[config.mk]
export PLATFORM = ihp-sg13g2
export DESIGN_NAME = hazard_scoreboard
export DESIGN_NICKNAME = d
export VERILOG_FILES = /design/src/rtl/hazard_scoreboard.sv
export SDC_FILE = /design/constraint.sdc
export NUM_CORES = 1
export LEC_CHECK = 0
export ABC_CLOCK_PERIOD_IN_PS = 2700
export BUFFER_PORTS_ARGS = -buffer_cell sg13g2_buf_2
export CORE_MARGIN = 24
export CORE_UTILIZATION = 56
export CTS_CLUSTER_DIAMETER = 50
export DETAILED_ROUTE_END_ITERATION = 7
export PLACE_DENSITY_LB_ADDON = 0.2
export SETUP_SLACK_MARGIN = 0.2
export SYNTH_ARGS = -nofsm -noshare
export SYNTH_HDL_FRONTEND = slang
export SYNTH_HIERARCHICAL = 1
export SYNTH_SLANG_ARGS = --single-unit
[constraint.sdc]
create_clock -name CLK -period 2.7 [get_ports CLK]
set_clock_uncertainty 0.2 [all_clocks]
set_input_delay 0.135 -clock CLK [delete_from_list [all_inputs] [get_ports CLK]]
set_output_delay 0.135 -clock CLK [all_outputs]
set_load 0.005 [all_outputs]
[src/rtl/hazard_scoreboard.sv]
// Hazard/forwarding controller: tracks register writers in DEPTH stages behind ID,
// picks forwarding sources, detects load-use stalls and counts stall cycles.

module hazard_src_match #(
    parameter int DEPTH    = 3,
    parameter int LOAD_LAT = 1,
    parameter int RA_W     = 5
) (
    input  logic                       id_valid,
    input  logic                       use_rs,
    input  logic [RA_W-1:0]            rs,
    input  logic [DEPTH-1:0]           wr_vld,
    input  logic [DEPTH-1:0][RA_W-1:0] wr_rd,
    input  logic [DEPTH-1:0]           wr_load,
    output logic [3:0]                 fwd_sel,
    output logic                       hazard
);
    // Scan oldest to youngest so the youngest matching writer wins.
    always_comb begin
        fwd_sel = '0;
        hazard  = 1'b0;
        if (id_valid && use_rs && rs != '0) begin
            for (int k = DEPTH - 1; k >= 0; k--) begin
                if (wr_vld[k] && wr_rd[k] == rs) begin
                    fwd_sel = 4'(k + 1);
                    hazard  = wr_load[k] && (k < LOAD_LAT);
                end
            end
        end
    end
endmodule

module hazard_scoreboard #(
    parameter int DEPTH    = 3,
    parameter int LOAD_LAT = 1,
    parameter int RA_W     = 5,
    parameter int CNT_W    = 32
) (
    input  logic             CLK,
    input  logic             RST,
    input  logic             ID_VALID,
    input  logic [RA_W-1:0]  ID_RS1,
    input  logic [RA_W-1:0]  ID_RS2,
    input  logic             ID_USE_RS1,
    input  logic             ID_USE_RS2,
    input  logic [RA_W-1:0]  ID_RD,
    input  logic             ID_REGWRITE,
    input  logic             ID_IS_LOAD,
    input  logic             FLUSH,
    output logic             STALL_ID,
    output logic [3:0]       FWD_SEL1,
    output logic [3:0]       FWD_SEL2,
    output logic [3:0]       INFLIGHT,
    output logic [CNT_W-1:0] STALL_CNT
);
    typedef struct packed {
        logic            valid;
        logic [RA_W-1:0] rd;
        logic            regwrite;
        logic            is_load;
    } slot_t;

    slot_t [DEPTH-1:0]       slot_q, slot_d;
    logic  [3:0]             inflight_q, inflight_d;
    logic  [CNT_W-1:0]       stall_cnt_q, stall_cnt_d;

    logic [DEPTH-1:0]           wr_vld;
    logic [DEPTH-1:0][RA_W-1:0] wr_rd;
    logic [DEPTH-1:0]           wr_load;
    logic [1:0][RA_W-1:0]       rs_v;
    logic [1:0]                 use_v;
    logic [1:0][3:0]            fwd_v;
    logic [1:0]                 haz_v;

    always_comb begin
        for (int k = 0; k < DEPTH; k++) begin
            wr_vld[k]  = slot_q[k].valid && slot_q[k].regwrite && (slot_q[k].rd != '0);
            wr_rd[k]   = slot_q[k].rd;
            wr_load[k] = slot_q[k].is_load;
        end
    end

    assign rs_v  = {ID_RS2, ID_RS1};
    assign use_v = {ID_USE_RS2, ID_USE_RS1};

    genvar n;
    generate
        for (n = 0; n < 2; n++) begin : g_src
            hazard_src_match #(
                .DEPTH   (DEPTH),
                .LOAD_LAT(LOAD_LAT),
                .RA_W    (RA_W)
            ) u_match (
                .id_valid(ID_VALID),
                .use_rs  (use_v[n]),
                .rs      (rs_v[n]),
                .wr_vld  (wr_vld),
                .wr_rd   (wr_rd),
                .wr_load (wr_load),
                .fwd_sel (fwd_v[n]),
                .hazard  (haz_v[n])
            );
        end
    endgenerate

    // Flush wins over a hazard: the killed instruction must not hold the front end.
    assign STALL_ID = ID_VALID && !FLUSH && (|haz_v);
    assign FWD_SEL1 = fwd_v[0];
    assign FWD_SEL2 = fwd_v[1];

    always_comb begin
        slot_d[0].valid    = ID_VALID && !FLUSH && !STALL_ID;
        slot_d[0].rd       = ID_RD;
        slot_d[0].regwrite = ID_REGWRITE;
        slot_d[0].is_load  = ID_IS_LOAD;
        for (int k = 1; k < DEPTH; k++) begin
            slot_d[k] = slot_q[k-1];
        end
        inflight_d = '0;
        for (int k = 0; k < DEPTH; k++) begin
            inflight_d = inflight_d + {3'b000, slot_d[k].valid};
        end
        stall_cnt_d = stall_cnt_q;
        if (STALL_ID && stall_cnt_q != '1) begin
            stall_cnt_d = stall_cnt_q + CNT_W'(1);
        end
    end

    always_ff @(posedge CLK) begin
        if (RST) begin
            slot_q      <= '0;
            inflight_q  <= '0;
            stall_cnt_q <= '0;
        end else begin
            slot_q      <= slot_d;
            inflight_q  <= inflight_d;
            stall_cnt_q <= stall_cnt_d;
        end
    end

    assign INFLIGHT  = inflight_q;
    assign STALL_CNT = stall_cnt_q;
endmodule

==> results of run 1 <==
layer usage:
| metal | up-vias | wire [µm] | GRT usage [%] |
|---|---|---|---|
| Metal1 | 1456 | - | - |
| Metal2 | 1150 | 6520 | 19.4 |
| Metal3 | 57 | 4570 | 9.67 |
| Metal4 | 0 | 223 | 0.0412 |
| Metal5 | - | 0 | 0 |
worst max-delay path by stage:
| stage | slack, ps | depth (start not counted) | end |
|---|---|---|---|
| 2_1_floorplan | 790 | 12 | STALL_CNT[9] |
| 3_3_place_gp | 570 | 12 | STALL_CNT[16] |
| 3_5_place_dp | 540 | 12 | STALL_CNT[16] |
| 4_1_cts | 520 | 11 | STALL_CNT[16] |
| 5_1_grt | 370 | 11 | STALL_CNT[28] |
| 6_report | 520 | 11 | STALL_CNT[16] |
cells in the final DEF (no fill, tap or decap), drive strengths merged, types with 19 or more instances in the layout:
master / n
buf: 87
dfrbpq: 56
tiehi: 56
nor2b: 33
xor2: 25
a21oi: 25
nor2: 22
nand2: 20
o21ai: 19
nor4: 19
state kept, by name (all words and copies together) (netlist names):
name       cells
INFLIGHT       2
slot_q         7
slot_d        15
STALL_CNT     32
power by group through the flow:
| stage | Sequential, mW | Clock [mW] | Combinational, mW |
|---|---|---|---|
| floorplan | 1.15 | 0 | 0.0551 |
| CTS | 1.14 | 0.302 | 0.0916 |
| global placement | 1.16 | 0 | 0.0783 |
| finish | 1.14 | 0.291 | 0.0945 |
| detailed placement | 1.16 | 0 | 0.0808 |
| global route | 1.14 | 0.332 | 0.104 |
worst max-delay path, cell delays in order, from the launching register on:
cell and delay [ps]:
dfrbpq_1 220, xor2_1 130, nor4_2 150, and3_2 190, and3_1 150, nor2_1 50
or2_1 170, or3_1 250, buf_1 170, buf_1 150, or3_1 160, a21oi_1 70
layout make-up:
| cell class | count | share of cell area, % |
|---|---|---|
| inverter | 16 | 1.22 |
| sequential | 56 | 38.5 |
| clock buffer | 9 | 1.83 |
| timing repair buffer | 90 | 12.3 |
| multi-input combinational | 252 | 39.8 |
| tie | 62 | 6.32 |
through the flow:
stage | hold WS [ps] | instances | util (%)
2_1_floorplan | 25.1 | 408 | -
3_3_place_gp | 60.4 | 464 | 67.6
3_5_place_dp | 62.7 | 464 | 67.6
4_1_cts | 3.70 | 485 | 70.9
5_1_grt | 16.3 | 485 | 70.9
6_report | 13.9 | 485 | 70.9
==> flow_summary.toml, run 1 <==
[worst_setup_path]
reg2reg_slack_ps = 520
arrival_ps = 2080
critPathLaunchType = "flop"
cp_max_fo = 7
cp-startpoint = "slot_d[11]"
cp-end-kind = "flop"
required_ps = 2600
r2r-start = "slot_d[11]"
path_class = "reg2reg"
r2r_cells = 11
regToRegEndpoint = "STALL_CNT[16]"

[pwr]
combPwrFrac_pct = 6.2
intPower_mw = 1.30
seqPwrFrac_pct = 74.7
leakage_nw = 217
switching_power_uw = 227
vdd_drop_max_uv = 3220
p_sw_share_pct = 14.9
power_frac_clock_pct = 19.1
power.density_mw_per_mm2 = 214
p_total_mw = 1.53

[global_routing]
grt_pass1_wl_um = 17700
antenna_found_initial = 0
grt_usage_pct = 6.98
grt_pass1_vias = 2778
overflow = 0
grt_max_degree = 9

[yosys]
avgSynthCellArea_um2 = 16.9
ys_warn_count = 5
syn_area_mm2 = 0.00590
syn_inst = 350

[detailed_routing]
drc = 0
drt-initial-drc-count = 202
ant_nets = 0
routed_via_density = 5.49
num_vias = 2663
wl_um = 11300
wl_per_cell_um = 23.3
dr.pass1.iters = 4

[clocking]
hold_buffers = 12
cts_tree = "built"
cts_setup_buffers = 0
root_buffer = "buf_4"
clk_pin_slew_worst_paths_ps = 50
post_cts_resized = 0
clk_path_buf_depth = 2
h-tree-depth = 3
cts_buffers = 9
clkSinkCount = 56
insertion_delay_ps = 230

[placed_design]
gp_congestion = 0.506
port_buffers = 61
placed_area_mm2 = 0.00679
pre_cts_ws_ps = 541
place_hpwl_um = 8880

[floorplan]
io_pins = 68
fp.dieArea_mm2 = 0.0227
rows = 26
core_mm2 = 0.0100
taps = 0
die_x_um = 151
start_util_pct = 58.7
die_y_um = 151

[cells_and_area]
multiInputGateArea_mm2 = 0.00284
design_area_mm2 = 0.00712
antenna_cells = 0
fillers = 492
area_growth_pct = 20.7
drive_above_1_share_pct = 20.2
final_nets = 510
ff_latch_area_mm2 = 0.00274

[sta]
slew_headroom_pct = 84.5
hold_violations = 0
fin_crit_sh_pct = 80.6
tightest_slew_ps = 390
drv_fanout = 0
rsz0062_at_grt = "no"
tns_ps = 0
post-route-min-period_ps = 2180
worst_slack_ps = 524
setup_violations = 0
fmax_mhz = 459
report.final.slew_viol_count = 0

[worst_hold_path]
worstHoldPathType = "in2reg"
min_path_cells = 3
holdPathEnd = "STALL_CNT[2]"
min_from = "RST"

[run]
maxCapViolations = 0

[run_status]
status = "completed"
(Power assumes the default switching activity.)
==> run 2: changes to the inputs <==
--- a/config.mk
+++ b/config.mk
@@ -5,10 +5,10 @@
 export SDC_FILE = /design/constraint.sdc
 export NUM_CORES = 1
 export LEC_CHECK = 0
-export ABC_CLOCK_PERIOD_IN_PS = 2700
+export ABC_CLOCK_PERIOD_IN_PS = 1900
 export BUFFER_PORTS_ARGS = -buffer_cell sg13g2_buf_2
 export CORE_MARGIN = 24
-export CORE_UTILIZATION = 56
+export CORE_UTILIZATION = 51
 export CTS_CLUSTER_DIAMETER = 50
 export DETAILED_ROUTE_END_ITERATION = 7
 export PLACE_DENSITY_LB_ADDON = 0.2
==> constraint.sdc (replaced) <==
create_clock -name CLK -period 1.9 [get_ports CLK]
set_clock_uncertainty 0.2 [all_clocks]
set_input_delay 0.095 -clock CLK [delete_from_list [all_inputs] [get_ports CLK]]
set_output_delay 0.095 -clock CLK [all_outputs]
set_load 0.005 [all_outputs]
==> flow_summary.toml, run 2 (synthesized netlist as in run 1, its figures left out) <==
[worst_setup_path]
r2r_cells = 10
path_class = "reg2reg"
cp-end-kind = "flop"
reg2reg_slack_ps = -20
required_ps = 1820
critPathLaunchType = "flop"
arrival_ps = 1830
cp-startpoint = "slot_d[11]"
r2r-start = "slot_d[11]"
regToRegEndpoint = "STALL_CNT[19]"
cp_max_fo = 7

[sta]
worst_slack_ps = -18.8
fmax_mhz = 521
report.final.slew_viol_count = 0
setup_violations = 5
drv_fanout = 0
rsz0062_at_grt = "yes"
post-route-min-period_ps = 1920
tightest_slew_ps = 358
fin_crit_sh_pct = 101
hold_violations = 0
slew_headroom_pct = 85.7

[global_routing]
grt_usage_pct = 6.68
overflow = 0
antenna_found_initial = 0
grt_pass1_wl_um = 18700
grt_pass1_vias = 2924
grt_max_degree = 9

[run_status]
violations = "negative setup slack"
status = "finished, violations left"

[clocking]
clk_pin_slew_worst_paths_ps = 50
cts_tree = "built"
clk_path_buf_depth = 2
clkSinkCount = 56
h-tree-depth = 3
cts_buffers = 9
root_buffer = "buf_4"
insertion_delay_ps = 230

[pwr]
switching_power_uw = 327
power_frac_clock_pct = 20.8
intPower_mw = 1.89
leakage_nw = 246
combPwrFrac_pct = 6.0
seqPwrFrac_pct = 73.2
vdd_drop_max_uv = 2030
power.density_mw_per_mm2 = 286
p_total_mw = 2.21
p_sw_share_pct = 14.8

[floorplan]
io_pins = 68
start_util_pct = 53.8
fp.dieArea_mm2 = 0.0242
die_x_um = 156
rows = 27
die_y_um = 156
core_mm2 = 0.0110
taps = 0

[run]
maxCapViolations = 0

[cells_and_area]
antenna_cells = 0
fin_cells = 528
final_cell_mix = "66 x buf_2, 56 x tiehi, 52 x dfrbpq_1, 48 x buf_1, 33 x nor2b_1"
drive_above_1_share_pct = 25.9
ff_latch_area_mm2 = 0.00275
fillers = 523
largest_register_ffs = 32
final_nets = 546
multiInputGateArea_mm2 = 0.00295
final_common_cell = "buf_2"
area_growth_pct = 31.1

[worst_hold_path]
min_path_cells = 4
worstHoldPathType = "in2reg"
holdPathEnd = "slot_d[15]"
min_from = "ID_VALID"

[placed_design]
port_buffers = 61
dp.cells = 485
gp_congestion = 0.503
place_hpwl_um = 9030

[detailed_routing]
ant_nets = 0
dr.pass1.iters = 4
wl_per_cell_um = 22.4
wl_um = 11800
num_vias = 2847
routed_via_density = 5.39
drc = 0
drt-initial-drc-count = 138
## run 2: cell count changes in the layout (fill, tap and decap cells not counted), sizes merged
| cell | previous run | this run |
|---|---|---|
| dlygate4sd3 | 12 | 8 |
| buf | 87 | 134 |
## run 2: power by group through the flow
stage                     registers, mW  clock network (mW)  logic [mW]
after floorplan                    1.64                   0      0.0784
after global placement             1.64                   0       0.115
after detailed placement           1.64                   0       0.118
after CTS                          1.62               0.480       0.129
after global routing               1.62               0.523       0.147
final                              1.62               0.461       0.132
## run 2: layout make-up
| cell class | count | share of cell area (%) |
|---|---|---|
| Clock buffer | 16 | 2.34 |
| Inverter | 16 | 1.29 |
| Multi-Input combinational cell | 252 | 38.1 |
| Sequential cell | 56 | 35.5 |
| Tie cell | 62 | 5.81 |
| Timing Repair Buffer | 126 | 16.9 |
## run 2: what timing repair did
| action | in CTS | in global routing |
|---|---|---|
| gates resized for setup | 17 | 19 |
| hold endpoints to repair | 14 | 0 |
| hold buffers | 8 | 0 |
| pin swaps | 14 | 20 |
| setup buffers | 8 | 11 |
| setup endpoints to repair | 32 | 36 |
## run 2: layer usage
layer / GRT usage (%) / wire length, µm / vias up
Metal5: 0 / 0 / -
Metal1: - / - / 1539
Metal2: 17.7 / 6630 / 1259
Metal3: 9.90 / 4900 / 49
Metal4: 0 / 299 / 0
## run 2: through the flow
stage / setup slack, ps / utilization (%) / hold slack [ps] / instance area, µm² / setup TNS [ps]
4_1_cts: -5.21 / 68.3 / 18.0 / 7500 / -5.21
3_5_place_dp: -24.1 / 63.8 / 51.9 / 7000 / -78.5
3_3_place_gp: 32.2 / 63.8 / 49.7 / 7000 / 0
6_report: -18.8 / 70.5 / 38.6 / 7740 / -65.3
2_1_floorplan: 115 / - / -14.9 / 6360 / 0
5_1_grt: -109 / 70.5 / 31.6 / 7740 / -1260
## run 2: worst max-delay path by stage
stage / end / cells past startpoint
after global routing: STALL_CNT[29] / 11
after global placement: STALL_CNT[23] / 10
after detailed placement: STALL_CNT[3] / 11
after CTS: STALL_CNT[19] / 10
after floorplan: STALL_CNT[17] / 11
final: STALL_CNT[19] / 10
## run 2: worst max-delay path, stage by stage, from the launching register on
cell and delay, ps:
dfrbpq_2 210, xor2_1 110, nor4_2 150, and3_2 170, and3_1 140, nor2_2 40, or2_2 150, or3_2 210
buf_8 100, nor4_2 140, mux2_1 180
==> run 3: changes to the inputs <==
--- a/config.mk
+++ b/config.mk
@@ -9,11 +9,11 @@
 export BUFFER_PORTS_ARGS = -buffer_cell sg13g2_buf_2
 export CORE_MARGIN = 24
 export CORE_UTILIZATION = 51
+export CTS_BUF_LIST = sg13g2_buf_16
 export CTS_CLUSTER_DIAMETER = 50
 export DETAILED_ROUTE_END_ITERATION = 7
 export PLACE_DENSITY_LB_ADDON = 0.2
 export SETUP_SLACK_MARGIN = 0.2
 export SYNTH_ARGS = -nofsm -noshare
 export SYNTH_HDL_FRONTEND = slang
-export SYNTH_HIERARCHICAL = 1
 export SYNTH_SLANG_ARGS = --single-unit
==> flow_summary.toml, run 3 <==
[floorplan]
rows = 27
die_y_um = 156
taps = 0
start_util_pct = 54.0
die_x_um = 156
io_pins = 68
core_mm2 = 0.0110
fp.dieArea_mm2 = 0.0243

[pwr]
leakage_nw = 236
vdd_drop_max_uv = 6650
power.density_mw_per_mm2 = 355

[placed_design]
port_buffers = 61
place_hpwl_um = 9430
gp_congestion = 0.508
pre_cts_ws_ps = 59.5
placed_area_mm2 = 0.00699

[yosys]
synth_seq_cells = 56
synth_top_area_share_pct = 46.3
synth_flop_cell = "dfrbpq_1"
avgSynthCellArea_um2 = 16.1
syn_area_mm2 = 0.00593
yosysMostFrequentCell = "dfrbpq_1"
ys_warn_count = 1
netlist.top_cell.by_area = "dfrbpq_1"
synthTopCellsByCount = "56 x dfrbpq_1, 46 x nor2_1, 39 x nor2b_1"
ys_seq_area_share_pct = 46.3
ys_top_cells_by_area = "dfrbpq_1 46%, mux2_1 7.3%, nor2b_1 6.0%"
synthDistinctLibCells = 31
syn_inst = 369

[sta]
tightest_slew_ps = 289
hold_violations = 0
post-route-min-period_ps = 1710
fin_crit_sh_pct = 89.9
fmax_mhz = 586
report.final.slew_viol_count = 0
setup_violations = 0
slew_headroom_pct = 88.5
drv_fanout = 0
worst_slack_ps = 193
tns_ps = 0
whs_ps = 64.3
rsz0062_at_grt = "yes"

[worst_setup_path]
cp_max_fo = 7
r2r-start = "STALL_CNT[23]"
critPathLaunchType = "flop"
required_ps = 1740
r2r_cells = 8
arrival_ps = 1540
path_class = "reg2reg"
regToRegEndpoint = "STALL_CNT[23]"
reg2reg_slack_ps = 190
cp-end-kind = "flop"

[worst_hold_path]
worstHoldPathType = "in2reg"
holdPathEnd = "slot_d[15]"
min_path_cells = 4
min_from = "ID_VALID"

[clocking]
cts_buffers = 9
clk_pin_slew_worst_paths_ps = 20
root_buffer = "buf_16"
clkSinkCount = 56
clk_path_buf_depth = 2
insertion_delay_ps = 160
h-tree-depth = 3
cts_tree = "built"

[detailed_routing]
drc = 0
routed_via_density = 5.51
ant_nets = 0
dr.pass1.iters = 4
num_vias = 3013
wl_per_cell_um = 22.9
wl_um = 12500
drt-initial-drc-count = 240

[cells_and_area]
drive_above_1_share_pct = 21.9
largest_register_ffs = 32
area_growth_pct = 34.1
final_common_cell = "buf_2"
final_util_pct = 72.5
final_nets = 565
design_area_mm2 = 0.00795
final_cell_mix = "71 x buf_2, 56 x tiehi, 46 x dfrbpq_1, 46 x nor2_1, 41 x buf_1"
antenna_cells = 0

[global_routing]
grt_pass1_wl_um = 19000
grt_max_degree = 9
antenna_found_initial = 0
grt_usage_pct = 6.88
grt_pass1_vias = 2898
overflow = 0

[run_status]
status = "completed"

[run]
maxCapViolations = 0
==> run 3: cells by family (layout without fill, tap and decap cells) <==
group                     after synthesis  in the layout  synth area share, %
buffers and inverters                  36            154                 3.95
other                                   2             62                0.245
DFF                                    56             56                 46.3
and+or+nand+nor                       195            195                 30.6
xor gates and xnor gates               31             31                 7.59
AOI/OAI and AO/OA                      25             25                 4.04
muxes                                  24             24                 7.34
==> run 3: timing repair <==
| item | 4_1_cts | 5_1_grt |
|---|---|---|
| hold buffers | 9 | 0 |
| pin swaps | 6 | 12 |
| endpoints found under the setup margin | 27 | 29 |
| hold endpoints to repair | 10 | 0 |
| setup buffers | 8 | 19 |
| gates resized for setup | 1 | 24 |
==> run 3: worst max-delay path by stage <==
stage,from,to,slack [ps],depth (start not counted)
CTS,STALL_CNT[8],STALL_CNT[26],190,6
floorplan,STALL_CNT[10],STALL_CNT[24],200,6
global placement,ID_RS2[4],STALL_CNT[24],120,9
finish,STALL_CNT[23],STALL_CNT[23],190,8
detailed placement,slot_d[11],STALL_CNT[26],60,8
global route,STALL_CNT[23],STALL_CNT[23],90,8
==> run 3: stage by stage <==
step	power, mW	std cells
final	2.82	547
after global routing	2.89	547
after CTS	2.83	528
after detailed placement	1.76	495
after global placement	1.76	495
after floorplan	1.72	429
==> run 3: critical path, cell delays in order, from the launching register on <==
cell	delay [ps]
dfrbpq_1	250
nand4_1	190
or4_1	280
buf_1	140
inv_1	70
or4_1	160
buf_2	110
o21ai_1	90
a21oi_1	90
==> run 3: layout make-up <==
class | count | area (µm²)
flip-flops and latches | 56 | 2760
multi-input cells | 275 | 3080
clock inverters | 7 | 38.1
fillers | 511 | 3020
tie cells | 62 | 450
clock buffers | 9 | 408
repair buffers | 123 | 1140
inverters | 15 | 81.6
==> run 3: metal layers <==
metal	vias to the layer above	global-route usage [%]	routed length (µm)
Metal1	1582	-	-
Metal2	1347	18.1	6830
Metal3	84	10.3	5190
Metal4	0	0	505
Metal5	-	0	0
==> run 3: power by group <==
group | switching, mW | internal, mW | total (mW)
clock network | 0.346 | 0.700 | 1.05
registers | 0.0125 | 1.62 | 1.63
logic | 0.0764 | 0.0648 | 0.141
